--- config.mk ---
export PLATFORM = ihp-sg13g2
export DESIGN_NAME = padder_arbiter
export DESIGN_NICKNAME = d
export VERILOG_FILES = /design/src/rtl/padder_arbiter.sv
export SDC_FILE = /design/constraint.sdc
export NUM_CORES = 1
export LEC_CHECK = 0
export ABC_AREA = 1
export BUFFER_PORTS_ARGS = -buffer_cell sg13g2_buf_2
export CORE_MARGIN = 20
export CORE_UTILIZATION = 39
export CTS_CLUSTER_SIZE = 6
export DETAILED_ROUTE_END_ITERATION = 8
export PLACE_DENSITY = 0.84
export SETUP_SLACK_MARGIN = 0.5
export SLEW_MARGIN = 40
export SYNTH_ARGS = -nofsm -noshare
export SYNTH_HDL_FRONTEND = slang
export SYNTH_SLANG_ARGS = --single-unit
--- constraint.sdc ---
create_clock -name Clock -period 3 [get_ports Clock]
set_input_delay 0.75 -clock Clock [delete_from_list [all_inputs] [get_ports Clock]]
set_output_delay 0.75 -clock Clock [all_outputs]
set_load 0.02 [all_outputs]
--- src/rtl/padder_arbiter.sv ---
// padder_arbiter: round-robin front end that shares one pipelined adder
// among NUM_REQ requesters, with a tag pipeline routing each result home.
//
// Ports
//   Clock, Reset_n        rising-edge clock, synchronous active-low reset
//   Req_valid/Req_ready   per-requester handshake; Req_ready is a one-hot grant
//   Req_A/Req_B/Req_CI    packed per-requester operands (requester i at [i*WIDTH +: WIDTH])
//   Hold                  blocks new issues; in-flight operations still retire
//   Add_A/Add_B/Add_CI    operands to the shared adder (zero when nothing issues)
//   Add_S/Add_CO          adder result, LATENCY cycles after the operands
//   Rsp_valid             one-hot owner of the result presented this cycle
//   Rsp_S/Rsp_CO          adder result passthrough
//   In_flight             number of operations currently inside the adder
//   Issue_count           saturating count of issued operations
module padder_arbiter #(
    parameter int unsigned NUM_REQ = 4,
    parameter int unsigned WIDTH   = 32,
    parameter int unsigned LATENCY = 4
) (
    input  logic                           Clock,
    input  logic                           Reset_n,
    input  logic [NUM_REQ-1:0]             Req_valid,
    output logic [NUM_REQ-1:0]             Req_ready,
    input  logic [NUM_REQ*WIDTH-1:0]       Req_A,
    input  logic [NUM_REQ*WIDTH-1:0]       Req_B,
    input  logic [NUM_REQ-1:0]             Req_CI,
    input  logic                           Hold,
    output logic [WIDTH-1:0]               Add_A,
    output logic [WIDTH-1:0]               Add_B,
    output logic                           Add_CI,
    input  logic [WIDTH-1:0]               Add_S,
    input  logic                           Add_CO,
    output logic [NUM_REQ-1:0]             Rsp_valid,
    output logic [WIDTH-1:0]               Rsp_S,
    output logic                           Rsp_CO,
    output logic [$clog2(LATENCY+1)-1:0]   In_flight,
    output logic [15:0]                    Issue_count
);

    localparam int unsigned ID_W  = (NUM_REQ > 1) ? $clog2(NUM_REQ) : 1;
    localparam int unsigned CNT_W = $clog2(LATENCY + 1);

    logic [ID_W-1:0]    ptr_q, ptr_d;
    logic [LATENCY-1:0] tag_vld_q, tag_vld_d;
    logic [ID_W-1:0]    tag_id_q [LATENCY];
    logic [ID_W-1:0]    tag_id_d [LATENCY];
    logic [CNT_W-1:0]   in_flight_q, in_flight_d;
    logic [15:0]        issue_cnt_q, issue_cnt_d;

    logic [NUM_REQ-1:0] gnt_c;
    logic [ID_W-1:0]    gnt_id_c;
    logic               issue_c;
    logic               retire_c;
    logic [31:0]        idx_c;

    // Round-robin grant: first valid requester strictly after the pointer, wrapping.
    always_comb begin : grant
        gnt_c    = '0;
        gnt_id_c = '0;
        issue_c  = 1'b0;
        idx_c    = '0;
        if (Reset_n && !Hold) begin
            for (int unsigned k = 1; k <= NUM_REQ; k++) begin
                idx_c = 32'(ptr_q) + k;
                if (idx_c >= NUM_REQ) begin
                    idx_c = idx_c - NUM_REQ;
                end
                if (!issue_c && Req_valid[ID_W'(idx_c)]) begin
                    issue_c                = 1'b1;
                    gnt_id_c               = ID_W'(idx_c);
                    gnt_c[ID_W'(idx_c)]    = 1'b1;
                end
            end
        end
    end

    assign Req_ready = gnt_c;

    // Operand mux onto the shared adder; idle cycles drive zeros.
    always_comb begin : operand_mux
        Add_A  = '0;
        Add_B  = '0;
        Add_CI = 1'b0;
        for (int i = 0; i < int'(NUM_REQ); i++) begin
            if (gnt_c[i]) begin
                Add_A  = Req_A[i*WIDTH +: WIDTH];
                Add_B  = Req_B[i*WIDTH +: WIDTH];
                Add_CI = Req_CI[i];
            end
        end
    end

    assign retire_c = tag_vld_q[LATENCY-1];

    // Result routing: the adder has no reset, so only a valid tag exposes its output.
    always_comb begin : response
        Rsp_valid = '0;
        if (Reset_n && retire_c) begin
            Rsp_valid[tag_id_q[LATENCY-1]] = 1'b1;
        end
    end

    assign Rsp_S       = Add_S;
    assign Rsp_CO      = Add_CO;
    assign In_flight   = in_flight_q;
    assign Issue_count = issue_cnt_q;

    // Next-state: tag shift, pointer, occupancy and saturating issue counter.
    always_comb begin : next_state
        tag_vld_d    = '0;
        tag_vld_d[0] = issue_c;
        for (int k = 0; k < int'(LATENCY); k++) begin
            tag_id_d[k] = '0;
        end
        tag_id_d[0] = gnt_id_c;
        for (int k = 1; k < int'(LATENCY); k++) begin
            tag_vld_d[k] = tag_vld_q[k-1];
            tag_id_d[k]  = tag_id_q[k-1];
        end

        ptr_d = issue_c ? gnt_id_c : ptr_q;

        in_flight_d = in_flight_q;
        if (issue_c && !retire_c) begin
            in_flight_d = in_flight_q + CNT_W'(1);
        end else if (!issue_c && retire_c) begin
            in_flight_d = in_flight_q - CNT_W'(1);
        end

        issue_cnt_d = issue_cnt_q;
        if (issue_c && (issue_cnt_q != 16'hFFFF)) begin
            issue_cnt_d = issue_cnt_q + 16'd1;
        end
    end

    // State registers; reset drops every in-flight tag.
    always_ff @(posedge Clock) begin : regs
        if (!Reset_n) begin
            ptr_q       <= ID_W'(NUM_REQ - 1);
            tag_vld_q   <= '0;
            in_flight_q <= '0;
            issue_cnt_q <= '0;
            for (int k = 0; k < int'(LATENCY); k++) begin
                tag_id_q[k] <= '0;
            end
        end else begin
            ptr_q       <= ptr_d;
            tag_vld_q   <= tag_vld_d;
            in_flight_q <= in_flight_d;
            issue_cnt_q <= issue_cnt_d;
            for (int k = 0; k < int'(LATENCY); k++) begin
                tag_id_q[k] <= tag_id_d[k];
            end
        end
    end

endmodule
==> impl_metrics.ini, run 1 <==
[route]
drcViolationCount = 0
drt-total-wl_um = 46700
ant_nets = 0
first_pass_iters = 6
drtIter0Drc = 929
vias = 7388
vias_per_cell = 6.82
wl_per_cell_um = 43.1

[pwr]
p_per_area_mw_per_mm2 = 136
ir_drop_mv = 2.61
total_power_mw = 1.86
leakagePower_nw = 322

[final_layout]
multi_input_area_mm2 = 0.00431
drive_above_1_share_pct = 58.9
diodes = 0
fillCellCount = 392
final_util_pct = 89.1
nets = 1379
finalInstanceArea_mm2 = 0.0137
syn_to_final_growth_pct = 116
ff_latch_area_mm2 = 0.00162
fin_cells = 1084

[sta]
hold_violations = 0
slew_violations = 0
maxSlewHeadroom_pct = 87.0
layout_min_cycle_time_ns = 3.41
setup_violations = 69
setup_tns_ns = -6.27
fin_crit_sh_pct = 114
skew_ns = 0.0103
max_freq_mhz = 293
setup_slack_ns = -0.414
rsz0062_at_grt = yes
drv_fanout = 0
worstMarginPinSlew_ns = 0.326
hold_ws_ns = 0.265

[critical_path]
cp_num_buf_inv = 25
r2r-end = ptr_q[1]
cpMostUsedCell = buf_1
worstPathMaxFanout = 4
critPathSlowestCell = nand2_1
cp.arrival_ns = 3.53
crit_required_ns = 3.11
critPathTopFamily = buffers and inverters
critPathKind = input pin to flip-flop
cp-start-kind = input pin
timing.rr.start = ptr_q[0]
max_stage_delay_ns = 0.14
critPathCaptureType = flip-flop
reg2reg_slack_ns = -0.34
r2r_cells = 35

[status]
status = complete, but fails checks
failed_checks = negative setup slack

[floorplan]
row_count = 32
tapCellCount = 0
floorplan.initialDensity_pct = 41.3
ios = 425
dieHeight_um = 167
die_area_mm2 = 0.0280
fp.coreArea_mm2 = 0.0153
die_x_um = 167

[cts]
htree_num_levels = 3
cts_sinks = 33
cts-root-buf = buf_4
clk_path_buf_depth = 2
tritoncts = built
clk_latency_ns = 0.23
clkTransAtPathRegs_ns = 0.05
cts_buffers = 9

[placement]
placed_cells = 948
dpl_cell_area_mm2 = 0.00998
routabilityCongestion = 0.751
numPortBuffers = 358
dp.final_hpwl_um = 26900
dpl_worst_slack_ns = 0.0490

[worst_hold_path]
worstHoldStart = tag_id_q[0][4]
min_to = tag_id_q[0][6]
hp-class = flip-flop to flip-flop
whs_path_depth = 2

[yosys]
ys_ff_latch = 33
seq_area_frac_synth_pct = 25.6
synth.area.top_cells = dfrbpq_1 26%, nand2_1 23%, a22oi_1 12%
avgSynthCellArea_um2 = 11.1
ys_warn_count = 1
synth_top_area_cell = dfrbpq_1
yosys.area.top_type_share_pct = 25.6
netlist_area_mm2 = 0.00632
postSynthCellCount = 570
ys_types = 28

[run]
drv_cap = 0

[global_route]
grtUsageTotal_pct = 17.8
grt_overflow_total = 0
grt_pass1_vias = 6096
antenna_found_initial = 0
grt_pass1_wl_um = 54000
grt_max_degree = 9
==> routing by layer <==
layer	global-route usage [%]	vias to the layer above	routed length, um
Metal5	0.424	-	405
Metal4	4.16	59	7860
Metal3	26.1	955	18900
Metal2	42.8	3460	19600
Metal1	-	2914	-
==> synth_stat cells, drive strengths merged <==
master and instances:
a22oi 71, nor3 13, buf 70, nand2b 3
o21ai 7, dfrbpq 33, nor2b 6, a21o 1
tiehi 1, nand3 14, xnor2 5, nand3b 1
nand4 31, nor4 4, inv 41, a21oi 27
nand2 211, nor2 31
==> layout make-up <==
cell class | count | share of cell area (%)
Clock buffer | 9 | 0.957
Clock inverter | 7 | 0.279
Inverter | 41 | 1.89
Multi-Input combinational cell | 425 | 31.5
Sequential cell | 33 | 11.9
Tie cell | 33 | 1.75
Timing Repair Buffer | 536 | 51.7
==> where the power goes <==
group	internal (mW)	switching, mW	total, mW
registers	0.612	0.0125	0.625
clock network	0.117	0.125	0.242
logic	0.522	0.473	0.996
total	1.25	0.610	1.86
==> worst max path at each step <==
stage / start / to / slack, ns / cells after the start
finish: Req_valid[2] / ptr_q[1] / -0.41 / 35
global route: Req_valid[2] / ptr_q[1] / -0.47 / 35
CTS: Req_valid[3] / Add_A[7] / 0.22 / 15
detailed placement: Req_valid[0] / Add_B[0] / 0.05 / 14
global placement: Req_valid[0] / Add_A[7] / 0.1 / 15
floorplan: Req_valid[0] / Add_A[16] / 0.49 / 13
==> cells by family (layout without fill, tap and decap cells) <==
family,Yosys count,in the layout,synth area share (%)
XOR/XNOR,5,5,1.15
flip-flops,33,33,25.6
buffers and inverters,111,593,14.6
AND/OR/NAND/NOR,314,314,40.6
AO/OA/AOI/OAI,106,106,18.0
other,1,33,0.115
==> repair_timing <==
| action | CTS | global route |
|---|---|---|
| hold endpoints to repair | 0 | 0 |
| resized for setup | 196 | 122 |
| hold buffers | 0 | 0 |
| gates cloned | 0 | 0 |
| setup buffers | 90 | 30 |
| setup endpoints to repair | 69 | 73 |
| pin swaps | 63 | 62 |
==> sequential cells by signal, indices dropped and copies added, names as in the netlist <==
name,cells
ptr_q,2
tag_vld_q,4
tag_id_q,8
In_flight,3
Issue_count,16
==> worst reg2reg max path, delay by kind of cell, from the launching register on <==
| family | cells | stage delay, ns |
|---|---|---|
| buffers and inverters | 24 | 2.00 |
| and+or+nand+nor | 8 | 0.65 |
| AOI/OAI and AO/OA | 3 | 0.27 |
| DFF | 1 | 0.30 |
==> cells in the final DEF (no fill, tap or decap), types with 3 or more instances in the layout <==
cell,instances
a21oi_1,13
a21oi_2,14
a22oi_1,71
buf_1,87
buf_16,33
buf_2,336
buf_4,9
buf_8,80
dfrbpq_1,32
inv_1,37
inv_2,9
nand2_1,84
nand2_2,127
nand2b_1,3
nand3_1,14
nand4_1,31
nor2_1,13
nor2_2,18
nor2b_1,5
nor3_1,5
nor3_2,8
nor4_1,4
o21ai_1,7
tiehi,33
xnor2_1,5
(Power assumes the default switching activity.)
==> run 2, diff against run 1 <==
Settings changed: CORE_ASPECT_RATIO from default to 2.
==> impl_metrics.ini, run 2 (synthesized netlist as in run 1, its figures left out) <==
[status]
status = complete, but fails checks
failed_checks = negative setup slack

[pwr]
p_switching_mw = 0.557
leakagePower_nw = 368
ir_drop_mv = 5.06
p_per_area_mw_per_mm2 = 145
pwr-share-comb_pct = 46.0
p_seq_share_pct = 34.1
clkPwrFrac_pct = 19.9
swShare_pct = 30.4
power.internal_mw = 1.28

[worst_hold_path]
hp-class = flip-flop to flip-flop

[run]
drv_cap = 0

[placement]
dp.final_hpwl_um = 26100
routabilityCongestion = 0.747
dpl_worst_slack_ns = 0.0474
numPortBuffers = 358

[floorplan]
fp.coreArea_mm2 = 0.0156
die_area_mm2 = 0.0286
row_count = 46
die_x_um = 130
floorplan.initialDensity_pct = 40.5
tapCellCount = 0
dieHeight_um = 220
ios = 425

[route]
dr_wl_metal3_um = 16900
drtIter0Drc = 848
vias = 6557
vias_per_cell = 6.56
drt-total-wl_um = 39900
dr_wl_metal4_um = 6450
drcViolationCount = 0
wl_per_cell_um = 40.0
wl_metal2_um = 16600
ant_nets = 0
first_pass_iters = 5

[cts]
cts-root-buf = buf_8
clk_path_buf_depth = 2
cts_sinks = 33
tritoncts = built
htree_num_levels = 3
clkTransAtPathRegs_ns = 0.03
cts_buffers = 9
clk_latency_ns = 0.17

[critical_path]
worstPathMaxFanout = 8
cp.arrival_ns = 2.36
critPathSlowestCell = nand3_1
max_stage_delay_ns = 0.16
critPathCaptureType = output pin
critPathTopFamily = simple AND/OR/NAND/NOR gates
cpMostUsedCell = buf_16
critPathKind = input pin to output pin
cp-start-kind = input pin
crit_required_ns = 2.25
cp_num_buf_inv = 6
crit_path_cell_trace = buf_16 > nor2_2 > a21oi_2 > nand2_2 > nand2_1 > inv_2 > nand3_1 > o21ai_1 > nand2_1 > a21oi_2 > buf_8 > buf_16 > buf_16 > a22oi_1 > nand2_2 > buf_8

[sta]
layout_min_cycle_time_ns = 3.11
slew_violations = 0
skew_ns = 0.00279
setup_violations = 65
worstMarginPinSlew_ns = 0.303
max_freq_mhz = 322
drv_fanout = 0
hold_violations = 0
setup_slack_ns = -0.105
fin_crit_sh_pct = 104
rsz0062_at_grt = yes
maxSlewHeadroom_pct = 87.9

[final_layout]
nets = 1294
mostFrequentLayoutCells = 324 x buf_2, 119 x nand2_2, 92 x nand2_1
largest_reg_flops = 16
final_common_cell = buf_2
drive_above_1_share_pct = 59.4
final_util_pct = 81.0
syn_to_final_growth_pct = 99.9
diodes = 0
fillCellCount = 538

[global_route]
grt_pass1_wl_um = 49700
grt_overflow_total = 0
grt_pass1_vias = 5702
antenna_found_initial = 0
grtUsageTotal_pct = 16.7
grt_max_degree = 9
## run 2: power groups by stage
stage	Sequential [mW]	Clock, mW	Combinational [mW]
3_5_place_dp	0.629	0	0.533
2_1_floorplan	0.630	0	0.295
3_3_place_gp	0.628	0	0.527
5_1_grt	0.627	0.381	0.871
6_report	0.626	0.365	0.843
4_1_cts	0.624	0.362	0.729
## run 2: path summary, 6_finish.rpt
| path | depth (start not counted) | from | to | slack, ns |
|---|---|---|---|---|
| worst min register to register | 2 | tag_id_q[0][2] | tag_id_q[0][4] | 0.25 |
| worst max-delay path | 16 | Req_valid[2] | Add_B[18] | -0.11 |
| worst max register to register | 12 | Issue_count[0] | Issue_count[6] | 0.75 |
| worst min-delay path | 2 | tag_id_q[0][2] | tag_id_q[0][4] | 0.25 |
## run 2: through the flow
step | cells | power, mW | setup TNS (ns) | instance area, um^2 | hold slack [ns]
after floorplan | 602 | 0.925 | 0 | 6830 | 0.241
after global placement | 950 | 1.15 | 0 | 9850 | 0.244
after detailed placement | 950 | 1.16 | 0 | 9850 | 0.246
after CTS | 994 | 1.72 | 0 | 12000 | 0.253
after global routing | 999 | 1.88 | -8.77 | 12600 | 0.271
final | 999 | 1.83 | -3.47 | 12600 | 0.253
## run 2: layout make-up
cell class | instances | area, um^2 | share of cell area [%]
timing repair buffer | 451 | 6020 | 47.6
multi-input combinational | 425 | 4250 | 33.6
sequential | 33 | 1620 | 12.8
inverter | 41 | 263 | 2.08
tie | 33 | 240 | 1.89
clock buffer | 9 | 212 | 1.68
clock inverter | 7 | 38.1 | 0.301
## run 2: metal layers
metal	part of all wire (%)	global-route usage, %
Metal2	41	40.6
Metal3	42	24.4
Metal4	16	4.62
Metal5	0.090	0
## run 2: worst min-delay path, delay by kind of cell, from the launching register on
family	cells	cell delay [ns]
flip-flops	1	0.16
AND/OR/NAND/NOR	1	0.03
buffers and inverters	1	0.02
## run 2: repair_timing
item | in CTS | in global routing
hold buffers | 0 | 0
pin swaps | 57 | 51
setup buffers | 28 | 5
endpoints found under the setup margin | 69 | 69
gates resized for setup | 194 | 73
==> run 3, diff against run 2 <==
--- a/config.mk
+++ b/config.mk
@@ -9,3 +9,3 @@
 export BUFFER_PORTS_ARGS = -buffer_cell sg13g2_buf_2
-export CORE_ASPECT_RATIO = 2
+export CORE_ASPECT_RATIO = 0.5
 export CORE_MARGIN = 20
==> constraint.sdc (replaced) <==
create_clock -name Clock -period 3 [get_ports Clock]
set_input_delay 0.3 -clock Clock [delete_from_list [all_inputs] [get_ports Clock]]
set_output_delay 0.3 -clock Clock [all_outputs]
set_load 0.02 [all_outputs]
==> impl_metrics.ini, run 3 (synthesized netlist as in run 1, its figures left out) <==
[final_layout]
final_common_cell = buf_2
nets = 1262
final_util_pct = 63.6
drive_above_1_share_pct = 43.8
diodes = 0
ff_latch_area_mm2 = 0.00162
finalInstanceArea_mm2 = 0.00992
syn_to_final_growth_pct = 56.9
fillCellCount = 898
multi_input_area_mm2 = 0.00378
fin_cells = 967
mostFrequentLayoutCells = 372 x buf_2, 199 x nand2_1, 71 x a22oi_1
largest_reg_flops = 16

[critical_path]
timing.rr.start = Issue_count[0]
max_stage_delay_ns = 0.22
critPathSlowestCell = dfrbpq_2
critPathKind = flip-flop to output pin
crit_required_ns = 2.70
r2r-end = Issue_count[11]
cp-start-kind = flip-flop
cp.arrival_ns = 2.06
r2r_cells = 11
crit_path_cell_trace = inv_1 > nand2_1 > nand2_1 > inv_1 > nand2_1 > nand2_1 > inv_2 > o21ai_1 > buf_1 > nand2_1 > a21oi_2 > buf_4 > buf_2 > buf_2 > a22oi_1 > nand2_1 > buf_2
worstPathMaxFanout = 8
reg2reg_slack_ns = 1.04
cpMostUsedCell = nand2_1
critPathCaptureType = output pin
cp-startpoint = ptr_q[1]

[sta]
maxSlewHeadroom_pct = 90.3
setup_slack_ns = 0.638
hold_violations = 0
rsz0062_at_grt = yes
setup_tns_ns = 0
fin_crit_sh_pct = 78.7
worstMarginPinSlew_ns = 0.243
skew_ns = 0.00126
layout_min_cycle_time_ns = 2.36
hold_ws_ns = 0.250
drv_fanout = 0
setup_violations = 0
max_freq_mhz = 423
slew_violations = 0

[floorplan]
floorplan.initialDensity_pct = 40.5
fp.coreArea_mm2 = 0.0156
die_x_um = 220
tapCellCount = 0
ios = 425
row_count = 23
die_area_mm2 = 0.0286
dieHeight_um = 130

[global_route]
grt_overflow_total = 0
antenna_found_initial = 0
grt_max_degree = 9
grtUsageTotal_pct = 13.1
grt_pass1_wl_um = 41300
grt_pass1_vias = 5158

[route]
drt-total-wl_um = 29400
drcViolationCount = 0
vias = 5326
drtIter0Drc = 404
wl_per_cell_um = 30.4
dr_wl_metal3_um = 13300
vias_per_cell = 5.51
ant_nets = 0
first_pass_iters = 4
wl_metal2_um = 14500
dr_wl_metal4_um = 1570
routed.top_layer = Metal5

[worst_hold_path]
hp-class = flip-flop to flip-flop
worstHoldStart = tag_id_q[0][5]
min_to = tag_id_q[0][7]
whs_path_depth = 2

[pwr]
swShare_pct = 28.3
p_per_area_mw_per_mm2 = 151
power.internal_mw = 1.07
ir_drop_mv = 1.83
p_switching_mw = 0.423
pwr-share-comb_pct = 34.8
p_seq_share_pct = 41.7
total_power_mw = 1.50
leakagePower_nw = 422
clkPwrFrac_pct = 23.5

[placement]
dpl_cell_area_mm2 = 0.00951
dpl_worst_slack_ns = 0.693
dp.final_hpwl_um = 26200
routabilityCongestion = 0.736
placed_cells = 940
numPortBuffers = 358

[cts]
clkTransAtPathRegs_ns = 0.03
tritoncts = built
cts-root-buf = buf_8
clk_path_buf_depth = 2
hold_buffers = 0
clk_latency_ns = 0.17
htree_num_levels = 3
cts_buffers = 9
cts_sinks = 33

[status]
status = completed

[run]
drv_cap = 0
[run 3: power groups by stage]
stage                     combinational, mW  clock [mW]  sequential, mW
after floorplan                       0.268           0           0.630
after global placement                0.491           0           0.627
after detailed placement              0.500           0           0.628
after CTS                             0.502       0.362           0.623
after global routing                  0.559       0.377           0.625
final                                 0.520       0.352           0.624
[run 3: layout make-up]
class | instances | area share [%]
inverters | 41 | 2.47
tie cells | 33 | 2.41
multi-input cells | 425 | 38.1
flip-flops and latches | 33 | 16.3
clock buffers | 9 | 2.14
repair buffers | 419 | 38.1
clock inverters | 7 | 0.384
[run 3: per-layer routing]
layer / GRT usage [%] / up-vias
Metal1: - / 2674
Metal2: 31.3 / 2426
Metal3: 21.2 / 222
Metal4: 1.11 / 4
Metal5: 0.0849 / -
[run 3: how the worst max path moves through the flow]
stage                 to  slack (ns)
5_1_grt         Add_B[1]        0.45
3_3_place_gp    Add_B[8]        0.76
3_5_place_dp   Add_B[18]        0.69
4_1_cts        Add_B[18]        0.54
2_1_floorplan  Add_A[11]        1.26
6_report        Add_B[5]        0.64
[run 3: critical path, delay by kind of cell, from the launching register on]
family | cells | cell delay [ns]
buf+inv | 8 | 0.85
simple gates | 6 | 0.46
flops | 1 | 0.22
compound gates | 3 | 0.35
[run 3: what timing repair did]
| item | CTS | global route |
|---|---|---|
| setup endpoints to repair | 1 | 63 |
| setup buffers | 0 | 11 |
| pin swaps | 0 | 5 |
| resized for setup | 1 | 25 |
